### src/rtl/logic_result_stage.sv
// rtl/logic_result_stage.sv - two-entry skid register stage for bitwise gate results with status flags
// The head entry drives out_*; the skid entry absorbs one result while writeback stalls.
module logic_result_stage #(
  parameter int WIDTH = 32,
  parameter int OPW   = 2,
  parameter int CNTW  = 16
) (
  input  logic             clk,
  input  logic             rst,
  input  logic             in_valid,
  output logic             in_ready,
  input  logic [WIDTH-1:0] in_y,
  input  logic [OPW-1:0]   in_op,
  output logic             out_valid,
  input  logic             out_ready,
  output logic [WIDTH-1:0] out_y,
  output logic [OPW-1:0]   out_op,
  output logic             out_zero,
  output logic             out_ones,
  output logic             out_parity,
  output logic [CNTW-1:0]  out_count
);

  typedef enum logic [1:0] {
    EMPTY = 2'd0,
    ONE   = 2'd1,
    FULL  = 2'd2
  } state_t;

  state_t state, state_nx;

  logic             push, pop;
  logic             in_zero, in_ones, in_parity;
  logic [WIDTH-1:0] skid_y;
  logic [OPW-1:0]   skid_op;
  logic             skid_zero, skid_ones, skid_parity;

  assign push      = in_valid & in_ready;
  assign pop       = out_valid & out_ready;
  assign out_valid = (state != EMPTY);

  // Flags are taken once from the incoming result and travel with the entry.
  assign in_zero   = ~|in_y;
  assign in_ones   = &in_y;
  assign in_parity = ^in_y;

  always_ff @(posedge clk) begin
    if (rst) begin
      state <= EMPTY;
    end else begin
      state <= state_nx;
    end
  end

  always_comb begin
    state_nx = state;
    case (state)
      EMPTY: if (push) state_nx = ONE;
      ONE: begin
        if (push && !pop)      state_nx = FULL;
        else if (pop && !push) state_nx = EMPTY;
      end
      FULL:    if (pop) state_nx = ONE;
      default: state_nx = EMPTY;
    endcase
  end

  // in_ready is a flop so upstream never sees a combinational path from out_ready.
  always_ff @(posedge clk) begin
    if (rst) begin
      in_ready <= 1'b1;
    end else begin
      in_ready <= (state_nx != FULL);
    end
  end

  always_ff @(posedge clk) begin
    if (rst) begin
      out_y       <= '0;
      out_op      <= '0;
      out_zero    <= 1'b0;
      out_ones    <= 1'b0;
      out_parity  <= 1'b0;
      skid_y      <= '0;
      skid_op     <= '0;
      skid_zero   <= 1'b0;
      skid_ones   <= 1'b0;
      skid_parity <= 1'b0;
    end else begin
      case (state)
        EMPTY: begin
          if (push) begin
            out_y      <= in_y;
            out_op     <= in_op;
            out_zero   <= in_zero;
            out_ones   <= in_ones;
            out_parity <= in_parity;
          end
        end
        ONE: begin
          if (push && pop) begin
            out_y      <= in_y;
            out_op     <= in_op;
            out_zero   <= in_zero;
            out_ones   <= in_ones;
            out_parity <= in_parity;
          end else if (push) begin
            skid_y      <= in_y;
            skid_op     <= in_op;
            skid_zero   <= in_zero;
            skid_ones   <= in_ones;
            skid_parity <= in_parity;
          end
        end
        FULL: begin
          if (pop) begin
            out_y      <= skid_y;
            out_op     <= skid_op;
            out_zero   <= skid_zero;
            out_ones   <= skid_ones;
            out_parity <= skid_parity;
          end
        end
        default: ;
      endcase
    end
  end

  always_ff @(posedge clk) begin
    if (rst) begin
      out_count <= '0;
    end else if (pop) begin
      out_count <= out_count + CNTW'(1);
    end
  end

endmodule

### config.mk
export PLATFORM = asap7
export DESIGN_NAME = logic_result_stage
export DESIGN_NICKNAME = d
export VERILOG_FILES = /design/src/rtl/logic_result_stage.sv
export SDC_FILE = /design/constraint.sdc
export NUM_CORES = 1
export LEC_CHECK = 0
export ABC_AREA = 1
export BUFFER_PORTS_ARGS = -buffer_cell BUFx2_ASAP7_75t_R
export CAP_MARGIN = 20
export CELL_PAD_IN_SITES_DETAIL_PLACEMENT = 1
export CELL_PAD_IN_SITES_GLOBAL_PLACEMENT = 2
export CORE_MARGIN = 0.5
export CORE_UTILIZATION = 32
export CORNER = TC
export DETAILED_ROUTE_END_ITERATION = 8
export HOLD_SLACK_MARGIN = 6.0
export PLACE_DENSITY_LB_ADDON = 0.2
export SKIP_LAST_GASP = 1
export SYNTH_ARGS = -nofsm -noshare
export SYNTH_HDL_FRONTEND = slang
export SYNTH_SLANG_ARGS = --single-unit
export TNS_END_PERCENT = 100
### constraint.sdc
# times in ps, capacitances in fF
create_clock -name clk -period 625 [get_ports clk]
set_input_delay 125 -clock clk [delete_from_list [all_inputs] [get_ports clk]]
set_output_delay 125 -clock clk [all_outputs]
set_load 0.5 [all_outputs]
---- Yosys cells after proc, flatten, opt, wreduce, memory -nomap -nowiden ----
Index checks and enable logic that the tools add are counted.
word-level totals
  flip-flop bits (word level) ............. 93
  input bits .............................. 38
  word-level logic and storage cells ...... 62
operators by class
  add/sub/neg operators ................... 1
  eq/ne operators ......................... 6
  mux-type cells .......................... 25
  bitwise logic cells ..................... 3
  reductions and logical operators ........ 14
operators by type and width
  cell                   number
  $mux 32                3
  $pmux 32 s3            1
  $reduce_and 32->1      1
  $reduce_or 32->1       1
  $reduce_xor 32->1      1
  $add 16x1->16 const B  1
  $mux 2                 7
  $pmux 2 s3             2
  $mux 1                 9
  $pmux 1 s3             3
  $ne 2x2->1 const B     4
  $reduce_and 4->1       1
  $logic_and 1x1->1      3
  $logic_not 1->1        3
  $reduce_and 3->1       1
  $reduce_bool 3->1      1
  $and 1x1->1            2
  $eq 2x1->1 const B     1
  $eq 2x2->1 const B     1
  $logic_not 2->1        1
  $reduce_bool 2->1      1
  $not 1->1              1

---- Longest topological paths before layout ----
Gate-level depths: netlist of run 1.
  depth in word-level cells ............... 7
  gate-level depth with buffers ........... 10
  depth with buffers taken out ............ 10

---- Worst setup path after synthesis of run 1 ----
Ideal clock, no wire load.
  kind .................................... input port to flip-flop
  from .................................... input port in_y[17]
  to ...................................... register skid_parity
  library setup time ...................... 20.6 ps
  arrival ................................. 301.7 ps
  required time ........................... 604.4 ps
  path slack .............................. 302.7 ps
  stages .................................. 7
  buffers on the path ..................... 0
  path through ............................ XOR2x2 > XNOR2x2 > XOR2x2 > XNOR2x2 > NOR2x2 > NOR2x1 > AOI21x1
on the way
  word-level cells in the longest chain between the ends .. 1
RTL lines
  element               RTL line  text
  from (decl)           12        input logic [WIDTH-1:0] in_y,
  $reduce_xor 32->1     45        assign in_parity = ^in_y;
  to (signal assigned)  112       skid_parity <= in_parity;
  to (decl)             36        logic skid_zero, skid_ones, skid_parity;
Every way passes these cells.
A chain may end at the register's enable or synchronous reset.

---- Worst setup path after layout of run 1 ----
  from .................................... input port out_ready
  to ...................................... register out_parity
on the way
  word-level cells in the longest chain between the ends .. 4
  elaborated cells on any way between the ends .. 5
  those cells by class .................... eq/ne (2); bitwise (1); reduce/logical (2)
RTL lines
  element                       RTL line  text
  from (decl)                   15        input logic out_ready,
  $and 1x1->1 *                 39        assign pop = out_valid & out_ready;
  $logic_and 1x1->1             101       if (push && pop) begin
  $ne 2x2->1 (no line)          -
  $reduce_and 4->1 (no line) *  -
  to (signal assigned)          97        out_parity <= in_parity;
  to (signal assigned)          106       out_parity <= in_parity;
  to (signal assigned)          121       out_parity <= skid_parity;
  to (decl)                     20        output logic out_parity,
Every way passes the cells marked *; elsewhere a longest branch is shown, timed or not.

==> results_dict.tcl, run 1 <==
set metrics [dict create \
    die_w_um 16.22 \
    cts_sinks 93 \
    tightest_slew_ps 240.8 \
    cp.arrival_ps 447 \
    p_comb_share_pct 24.3 \
    seq_area_frac_synth_pct 36.61 \
    synth.avg_cell_area_um2 0.1229 \
    ff_latch_area_um2 27.12 \
    p_switching_uw 113.3 \
    relSlewSlack_pct 24.75 \
    grt_pass1_wl_um 2449 \
    syn_inst 603 \
    diodes 0 \
    io_pins 93 \
    fp.dieH_um 16.22 \
    grt-ovfl-total 0 \
    finalPower_uw 417.9 \
    reg2reg_slack_ps 230 \
    drt_wl_total_um 1546 \
    num_vias 5064 \
    finalClockSkew_ps 4.559 \
    vias_per_cell 6.402 \
    cap_violations 0 \
    drc 0 \
    cts_max_level 3 \
    ys_types 26 \
    drt-pass1-iter-count 2 \
    synth_xor_area_share_pct 7.636 \
    clock.fmax_ghz 2.531 \
    synth_area_leaders "DFFHQNx1, OA21x2, AO21x1" \
    min_period_ps 395.1 \
    fillers 1397 \
    cts_buffer_depth 2 \
    core_area_um2 229.4 \
    cts_resized 0 \
    setup_viol 0 \
    postCtsHoldBufs 0 \
    cellLeakagePower_uw 0.07040 \
    synth_top_area_share_pct 36.61 \
    gp_congestion 0.5214 \
    worst_hold_path_type "reg -> reg" \
    ant_nets 0 \
    cts_setup_buffers 0 \
    io_buffer_count 92 \
    drt_iter0_markers 65 \
    synth_warnings 1 \
    switching_share_pct 27.11 \
    synth_area_um2 74.08 \
    required_ps 677 \
    clk_pin_slew_ps 26 \
    finalHoldViolCount 0 \
    fin_setup_tns_ps 0 \
    status "finished clean" \
    nets 712 \
    synth_top_cell_by_area "DFFHQNx1" \
    wl_per_cell_um 1.954 \
    area_growth_pct 13.01 \
    end_kind "flop" \
    path_class "in -> reg" \
    period_share_pct 63.22 \
    synth_comb_area_leader "compound AO/OA/AOI/OAI gates" \
    initial_core_util_pct 32.29 \
    synth_compound_area_share_pct 27.38 \
    yosys.area_share.adder_pct 0 \
    power_frac_clock_pct 29.2 \
    peakVddDrop_v 0.0009883 \
    power.internal_uw 304.5 \
    drv_slew 0 \
    hpwlAfterDp_um 1112 \
    cp-start-kind "input port" \
    num_rows 56 \
    ys_seq_elements 93 \
    final_common_cell "BUFx2" \
    multi_input_area_um2 40.24 \
    synth-simple-area-share_pct 19.31 \
    root_buffer "BUFx4" \
    grt_pass1_vias 5116 \
    grt_max_degree 49 \
    syn_nets 641 \
    drive_gt1_share_pct 39.32 \
    rsz0062_at_grt "false" \
    p_per_area_nw_per_um2 4991 \
    final_cell_mix "BUFx2, DFFHQNx1, INVx1" \
    cts_tree "done" \
    fin_hold_ws_ps 53.76 \
    clock_latency_ps 66 \
    cts_buffers 9 \
    critPathMaxFanout 40 \
    seq_power_share_pct 46.5 \
    die_area_um2 262.9 \
    track_usage_pct 7.303 \
]
==> stage by stage <==
step | setup WS [ps] | util, % | cells | instance area, um^2
after floorplan | 302.7 | - | 603 | 74.08
after global placement | 166.8 | 35.57 | 775 | 81.62
after detailed placement | 159.0 | 35.57 | 775 | 81.62
after CTS | 233.8 | 36.49 | 791 | 83.72
after global routing | 215.9 | 36.49 | 791 | 83.72
final | 229.9 | 36.49 | 791 | 83.72
==> flip-flops by register name, indices dropped and copies added, names as in the netlist <==
register     count
skid_y          32
skid_ones        1
out_zero         1
in_ready         1
out_ones         1
skid_op          2
out_count       16
skid_zero        1
out_y           32
state            2
out_op           2
out_parity       1
skid_parity      1
==> synth_stat cells, drive strengths merged <==
library cell / n
XNOR2: 4
AND5: 5
NOR2: 74
OA211: 10
AOI21: 36
OR5: 2
NAND2: 35
AND4: 9
XOR2: 31
AO21: 70
AND2: 16
INV: 89
AND3: 10
OAI21: 8
DFFHQN: 93
OA21: 77
BUF: 34
==> layout make-up <==
class	count	area share, %
Clock buffer	15	2.421
Sequential cell	93	32.39
Tap cell	112	3.901
Multi-Input combinational cell	387	48.07
Clock inverter	1	0.08708
Inverter	89	4.842
Timing Repair Buffer	94	8.290
==> power groups by stage <==
stage	clock network, uW	logic (uW)	registers (uW)
final	122	102	194
after global routing	131	107	195
after CTS	125	103	194
after detailed placement	0	103	202
after global placement	0	102	202
after floorplan	0	81.8	201
==> worst paths after layout <==
check	from	to	cells past startpoint
setup / recovery	out_ready	out_parity	8
hold / removal	skid_y[14]	skid_y[14]	1
setup reg to reg	state[1]	out_parity	7
hold reg to reg	skid_y[14]	skid_y[14]	1
==> critical path: stages <==
cell and delay, ps:
BUFx2 18, INVx1 14, AND2x2 24, AO21x1 27, NOR2x2 69, INVx2 93, AO21x1 47, AOI21x1 13
==> per-layer routing <==
metal | vias to the layer above | wire (um) | track usage [%]
M6 | 0 | 0 | 0
M1 | 2085 | - | -
M2 | 2745 | 700 | 17.22
M3 | 167 | 724 | 14.34
M4 | 67 | 78 | 2.124
M5 | 0 | 44 | 1.936
M7 | - | 0 | 0
==> logic make-up (layout without fill, tap and decap cells) <==
family	after synthesis	after routing
compound gates	201	201
simple gates	151	151
flops	93	93
xor+xnor	35	35
buf+inv	123	199
Note: power is estimated with default switching activity, not from simulation.
==> run 2, diff against run 1 <==
- clock period: 625 -> 360 ps (I/O delays scaled with it)
==> run 2 against run 1 <==
Die area is the same. Via count grew 3.1%. Hold slack lost 19 ps. Core utilization grew 0.39 points. Critical path depth shrank 1. Total power grew 72%. Sequential power grew 74%. Design area grew 1.1%. Register-to-register slack lost 160 ps. Routed wire length grew 3.9%. Non-clock buffer count grew 9.
==> results_dict.tcl, run 2 (synthesis results as in run 1) <==
set metrics [dict create \
    status "finished clean" \
    grt_util_m4_pct 2.079 \
    cts_setup_buffers 0 \
    diodes 0 \
    vias_per_cell 6.529 \
    num_vias 5223 \
    final_common_cell "DFFHQNx1" \
    required_ps 415 \
    cellLeakagePower_uw 0.07214 \
    relSlewSlack_pct 60.93 \
    fin_hold_ws_ps 35.12 \
    io_buffer_count 92 \
    nets 721 \
    root_buffer "BUFx4" \
    grt_util_m3_pct 14.81 \
    finalClockSkew_ps 4.408 \
    final_util_pct 36.88 \
    gp_congestion 0.5190 \
    worst_hold_path_type "in -> reg" \
    final_cell_count_no_fill 800 \
    final_cell_mix "DFFHQNx1, BUFx2, INVx1" \
    m2_usage_pct 18.28 \
    clk_pin_slew_ps 30 \
    cp-start-kind "flop" \
    core_area_um2 229.4 \
    power.internal_uw 512.8 \
    tightest_slew_ps 125.0 \
    cts_buffers 9 \
    critPathMaxFanout 22 \
    fin_setup_tns_ps 0 \
    area_growth_pct 14.23 \
    finalHoldViolCount 0 \
    drc 0 \
    grt-ovfl-total 0 \
    cap_violations 0 \
    die_area_um2 262.9 \
    p_switching_uw 205.3 \
    route.m4.wl_um 72 \
    hpwlAfterDp_um 1172 \
    power_frac_clock_pct 27.9 \
    num_rows 56 \
    cts_resized 0 \
    initial_core_util_pct 32.29 \
    grt_pass1_vias 5262 \
    rsz0062_at_grt "false" \
    drive_gt1_share_pct 40.12 \
    grt_max_degree 49 \
    cts_tree "done" \
    grt_pass1_wl_um 2573 \
    drt_wl_total_um 1606 \
    dr_wl_m3_um 739 \
    cts_max_level 3 \
    cp.arrival_ps 346 \
    grt_most_used_layer "M2" \
    seq_power_share_pct 46.9 \
    switching_share_pct 28.58 \
    place_area_um2 82.70 \
    p_comb_share_pct 25.2 \
    fp.dieH_um 16.22 \
    track_usage_pct 7.693 \
    cts_sinks 93 \
    drt-pass1-iter-count 3 \
    io_pins 93 \
    min_period_ps 290.9 \
    drt_iter0_markers 34 \
    drv_slew 0 \
    postCtsHoldBufs 0 \
    wl_per_cell_um 2.008 \
    clock.fmax_ghz 3.437 \
    end_kind "flop" \
    placed_cells 784 \
    setup_viol 0 \
    period_share_pct 80.82 \
    clock_latency_ps 66 \
    ant_nets 0 \
    path_class "reg -> reg" \
    largest_registers "out_y: 32 flops, skid_y: 32 flops, out_count: 16 flops" \
    drt-m2-wl_um 743 \
    die_w_um 16.22 \
    fillers 1411 \
    p_per_area_nw_per_um2 8487 \
    fin_area_um2 84.62 \
    peakVddDrop_v 0.002476 \
    cts_buffer_depth 2 \
]
-- run 2: changes by cell type in the layout (fill, tap and decap cells not counted), sizes merged --
cell / change
INV: +2
BUF: +7
-- run 2: metal layers --
layer	vias up	share of wire, %
M5	0	3.2
M7	-	0
M3	159	46
M4	61	4.5
M2	2900	46
M6	0	0
M1	2103	-
-- run 2: layout make-up --
cell class              count  area [um^2]  share of cell area [%]
flip-flops and latches     93        27.12                   32.05
well taps                 112        3.266                   3.859
clock buffers              13        1.648                   1.947
multi-input cells         387        40.24                   47.55
clock inverters             3       0.2770                  0.3274
inverters                  89        4.053                   4.790
repair buffers            103        8.019                   9.476
-- run 2: worst paths after layout --
kind / to / slack, ps / start / depth (start not counted)
setup / recovery: out_y[20] / 69 / state[1] / 7
hold / removal: skid_op[1] / 35 / in_op[1] / 2
setup reg to reg: out_y[20] / 69 / state[1] / 7
hold reg to reg: skid_y[15] / 54 / skid_y[15] / 1
-- run 2: critical path, stage by stage (launching register included) --
cell	delay, ps
DFFHQNx1	73
NAND2x2	28
AND2x2	26
AO21x1	22
NOR2x2	15
INVx2	40
BUFx3	42
OA21x2	27
-- run 2: stage by stage --
stage / total power, uW / worst slack, ps
detailed placement: 532.9 / 51.27
global placement: 530.9 / 54.54
floorplan: 491.4 / 90.69
finish: 718.2 / 69.06
CTS: 724.0 / 65.78
global route: 742.8 / 54.23
-- run 2: power by group through the flow --
stage          Clock [uW]  Sequential [uW]  Combinational [uW]
2_1_floorplan           0              349                 142
3_3_place_gp            0              350                 181
3_5_place_dp            0              350                 183
4_1_cts               204              337                 183
5_1_grt               214              338                 191
6_report              200              337                 181
==> run 3, diff against run 2 <==
- clock period: 360 -> 280 ps (I/O delays scaled with it)
==> run 3 against run 2 <==
Clock power up 28%. Critical endpoint is now out_count[7]. Final cell count up 4.8%. Routed wire length increased by 0.37%. Non-clock buffer count rose by 38. Largest power group unchanged. Sequential power grew 28%.
==> results_dict.tcl, run 3 (synthesis results as in run 1) <==
set metrics [dict create \
    final_common_cell "BUFx2" \
    area_growth_pct 18.80 \
    crit_buf_inv 0 \
    p_comb_share_pct 26.3 \
    placed_cells 822 \
    core_area_um2 229.4 \
    grt_util_m4_pct 1.824 \
    drt_iter0_markers 53 \
    track_usage_pct 7.803 \
    worstReg2RegEnd "out_count[7]" \
    gp_congestion 0.5260 \
    m2_usage_pct 18.33 \
    period_share_pct 92.80 \
    peakVddDrop_v 0.002475 \
    postCtsHoldBufs 0 \
    final_cell_mix "BUFx2, DFFHQNx1, INVx1" \
    path_delay_family "simple AND/OR/NAND/NOR gates" \
    switching_share_pct 27.82 \
    io_buffer_count 92 \
    root_buffer "BUFx4" \
    final_util_pct 38.36 \
    crit_start "state[0]" \
    wl_per_cell_um 1.924 \
    grt_pass1_vias 5378 \
    worstPathCellList "NAND2x2 > NAND2x2 > NOR2x2 > NAND2x2 > NOR2x2 > AND3x4 > NAND2x2 > NOR2x2 > AND2x2 > NOR2x2" \
    ant_nets 0 \
    diodes 0 \
    finalClockSkew_ps 5.818 \
    p_switching_uw 260.7 \
    worst_hold_path_type "in -> reg" \
    final_cell_count_no_fill 838 \
    num_vias 5185 \
    num_rows 56 \
    drive_gt1_share_pct 43.25 \
    critPathMaxFanout 4 \
    hpwlAfterDp_um 1230 \
    cts_sinks 93 \
    end_kind "flop" \
    p_per_area_nw_per_um2 10650 \
    cts_tree "done" \
    r2r_cells 10 \
    cpMaxStageDelayCell "DFFHQNx1" \
    grt_util_m3_pct 15.44 \
    grt_most_used_layer "M2" \
    vias_per_cell 6.187 \
    cts_buffer_depth 2 \
    min_to "skid_op[1]" \
    clock_latency_ps 67 \
    path_class "reg -> reg" \
    tightest_slew_ps 124.9 \
    finalHoldViolCount 0 \
    min_period_ps 259.8 \
    die_w_um 16.22 \
    cp-start-kind "flop" \
    nets 759 \
    reg2reg_slack_ps 20 \
    hold_start "in_op[1]" \
    drc 0 \
    cts_buffers 9 \
    max_stage_delay_ps 66 \
    grt-ovfl-total 0 \
    clk_pin_slew_ps 27 \
    required_ps 335 \
    cp.arrival_ps 314 \
    cts_resized 0 \
    drt_wl_total_um 1612 \
    largest_registers "out_y: 32 flops, skid_y: 32 flops, out_count: 16 flops" \
    initial_core_util_pct 32.29 \
    clock.fmax_ghz 3.848 \
    hold_path_depth 2 \
    drv_slew 0 \
    setup_viol 0 \
    r2r_start "state[0]" \
    relSlewSlack_pct 60.97 \
    seq_power_share_pct 46.2 \
    die_area_um2 262.9 \
    cts_setup_buffers 0 \
    cts_max_level 3 \
    cellLeakagePower_uw 0.07663 \
    rsz0062_at_grt "false" \
    power.internal_uw 676.3 \
    fp.dieH_um 16.22 \
    cap_violations 0 \
    io_pins 93 \
    drt-pass1-iter-count 2 \
    grt_max_degree 56 \
    grt_pass1_wl_um 2607 \
    status "finished clean" \
    power_frac_clock_pct 27.5 \
]
run 3: worst max-delay path by stage:
stage                               to  cells after the start
after floorplan           out_count[7]                     10
after global placement     skid_parity                      8
after detailed placement    out_parity                      8
after CTS                 out_count[7]                     10
after global routing         out_y[17]                      7
final                     out_count[7]                     10
run 3: power groups by stage:
stage          Sequential [uW]  Clock (uW)  Combinational, uW
6_report                   433         257                246
5_1_grt                    435         275                259
4_1_cts                    434         263                249
3_5_place_dp               450           0                248
3_3_place_gp               450           0                246
2_1_floorplan              449           0                183
run 3: metrics by stage:
stage	setup TNS, ps	cell area (um^2)	hold WS, ps	setup WS, ps	total power [uW]
2_1_floorplan	0	74.08	53.43	16.69	631.7
3_3_place_gp	-2.796	86.08	54.44	-1.791	696.2
3_5_place_dp	-6.936	86.08	54.99	-3.592	698.9
4_1_cts	0	88.00	17.70	17.58	945.6
5_1_grt	0	88.00	15.58	7.822	968.7
6_report	0	88.00	21.42	20.15	937.1
run 3: cell type report:
class,instances,area (um^2)
Fill cell,1423,141.4
Clock buffer,14,1.779
Clock inverter,2,0.1458
Sequential cell,93,27.12
Inverter,89,4.053
Multi-Input combinational cell,387,40.24
Timing Repair Buffer,141,11.40
Tap cell,112,3.266
run 3: layer usage:
layer  wire length [um]  share of wire (%)
M7                    0                  0
M6                    0                  0
M5                   51                3.2
M4                   75                4.7
M3                  755                 47
M2                  730                 45
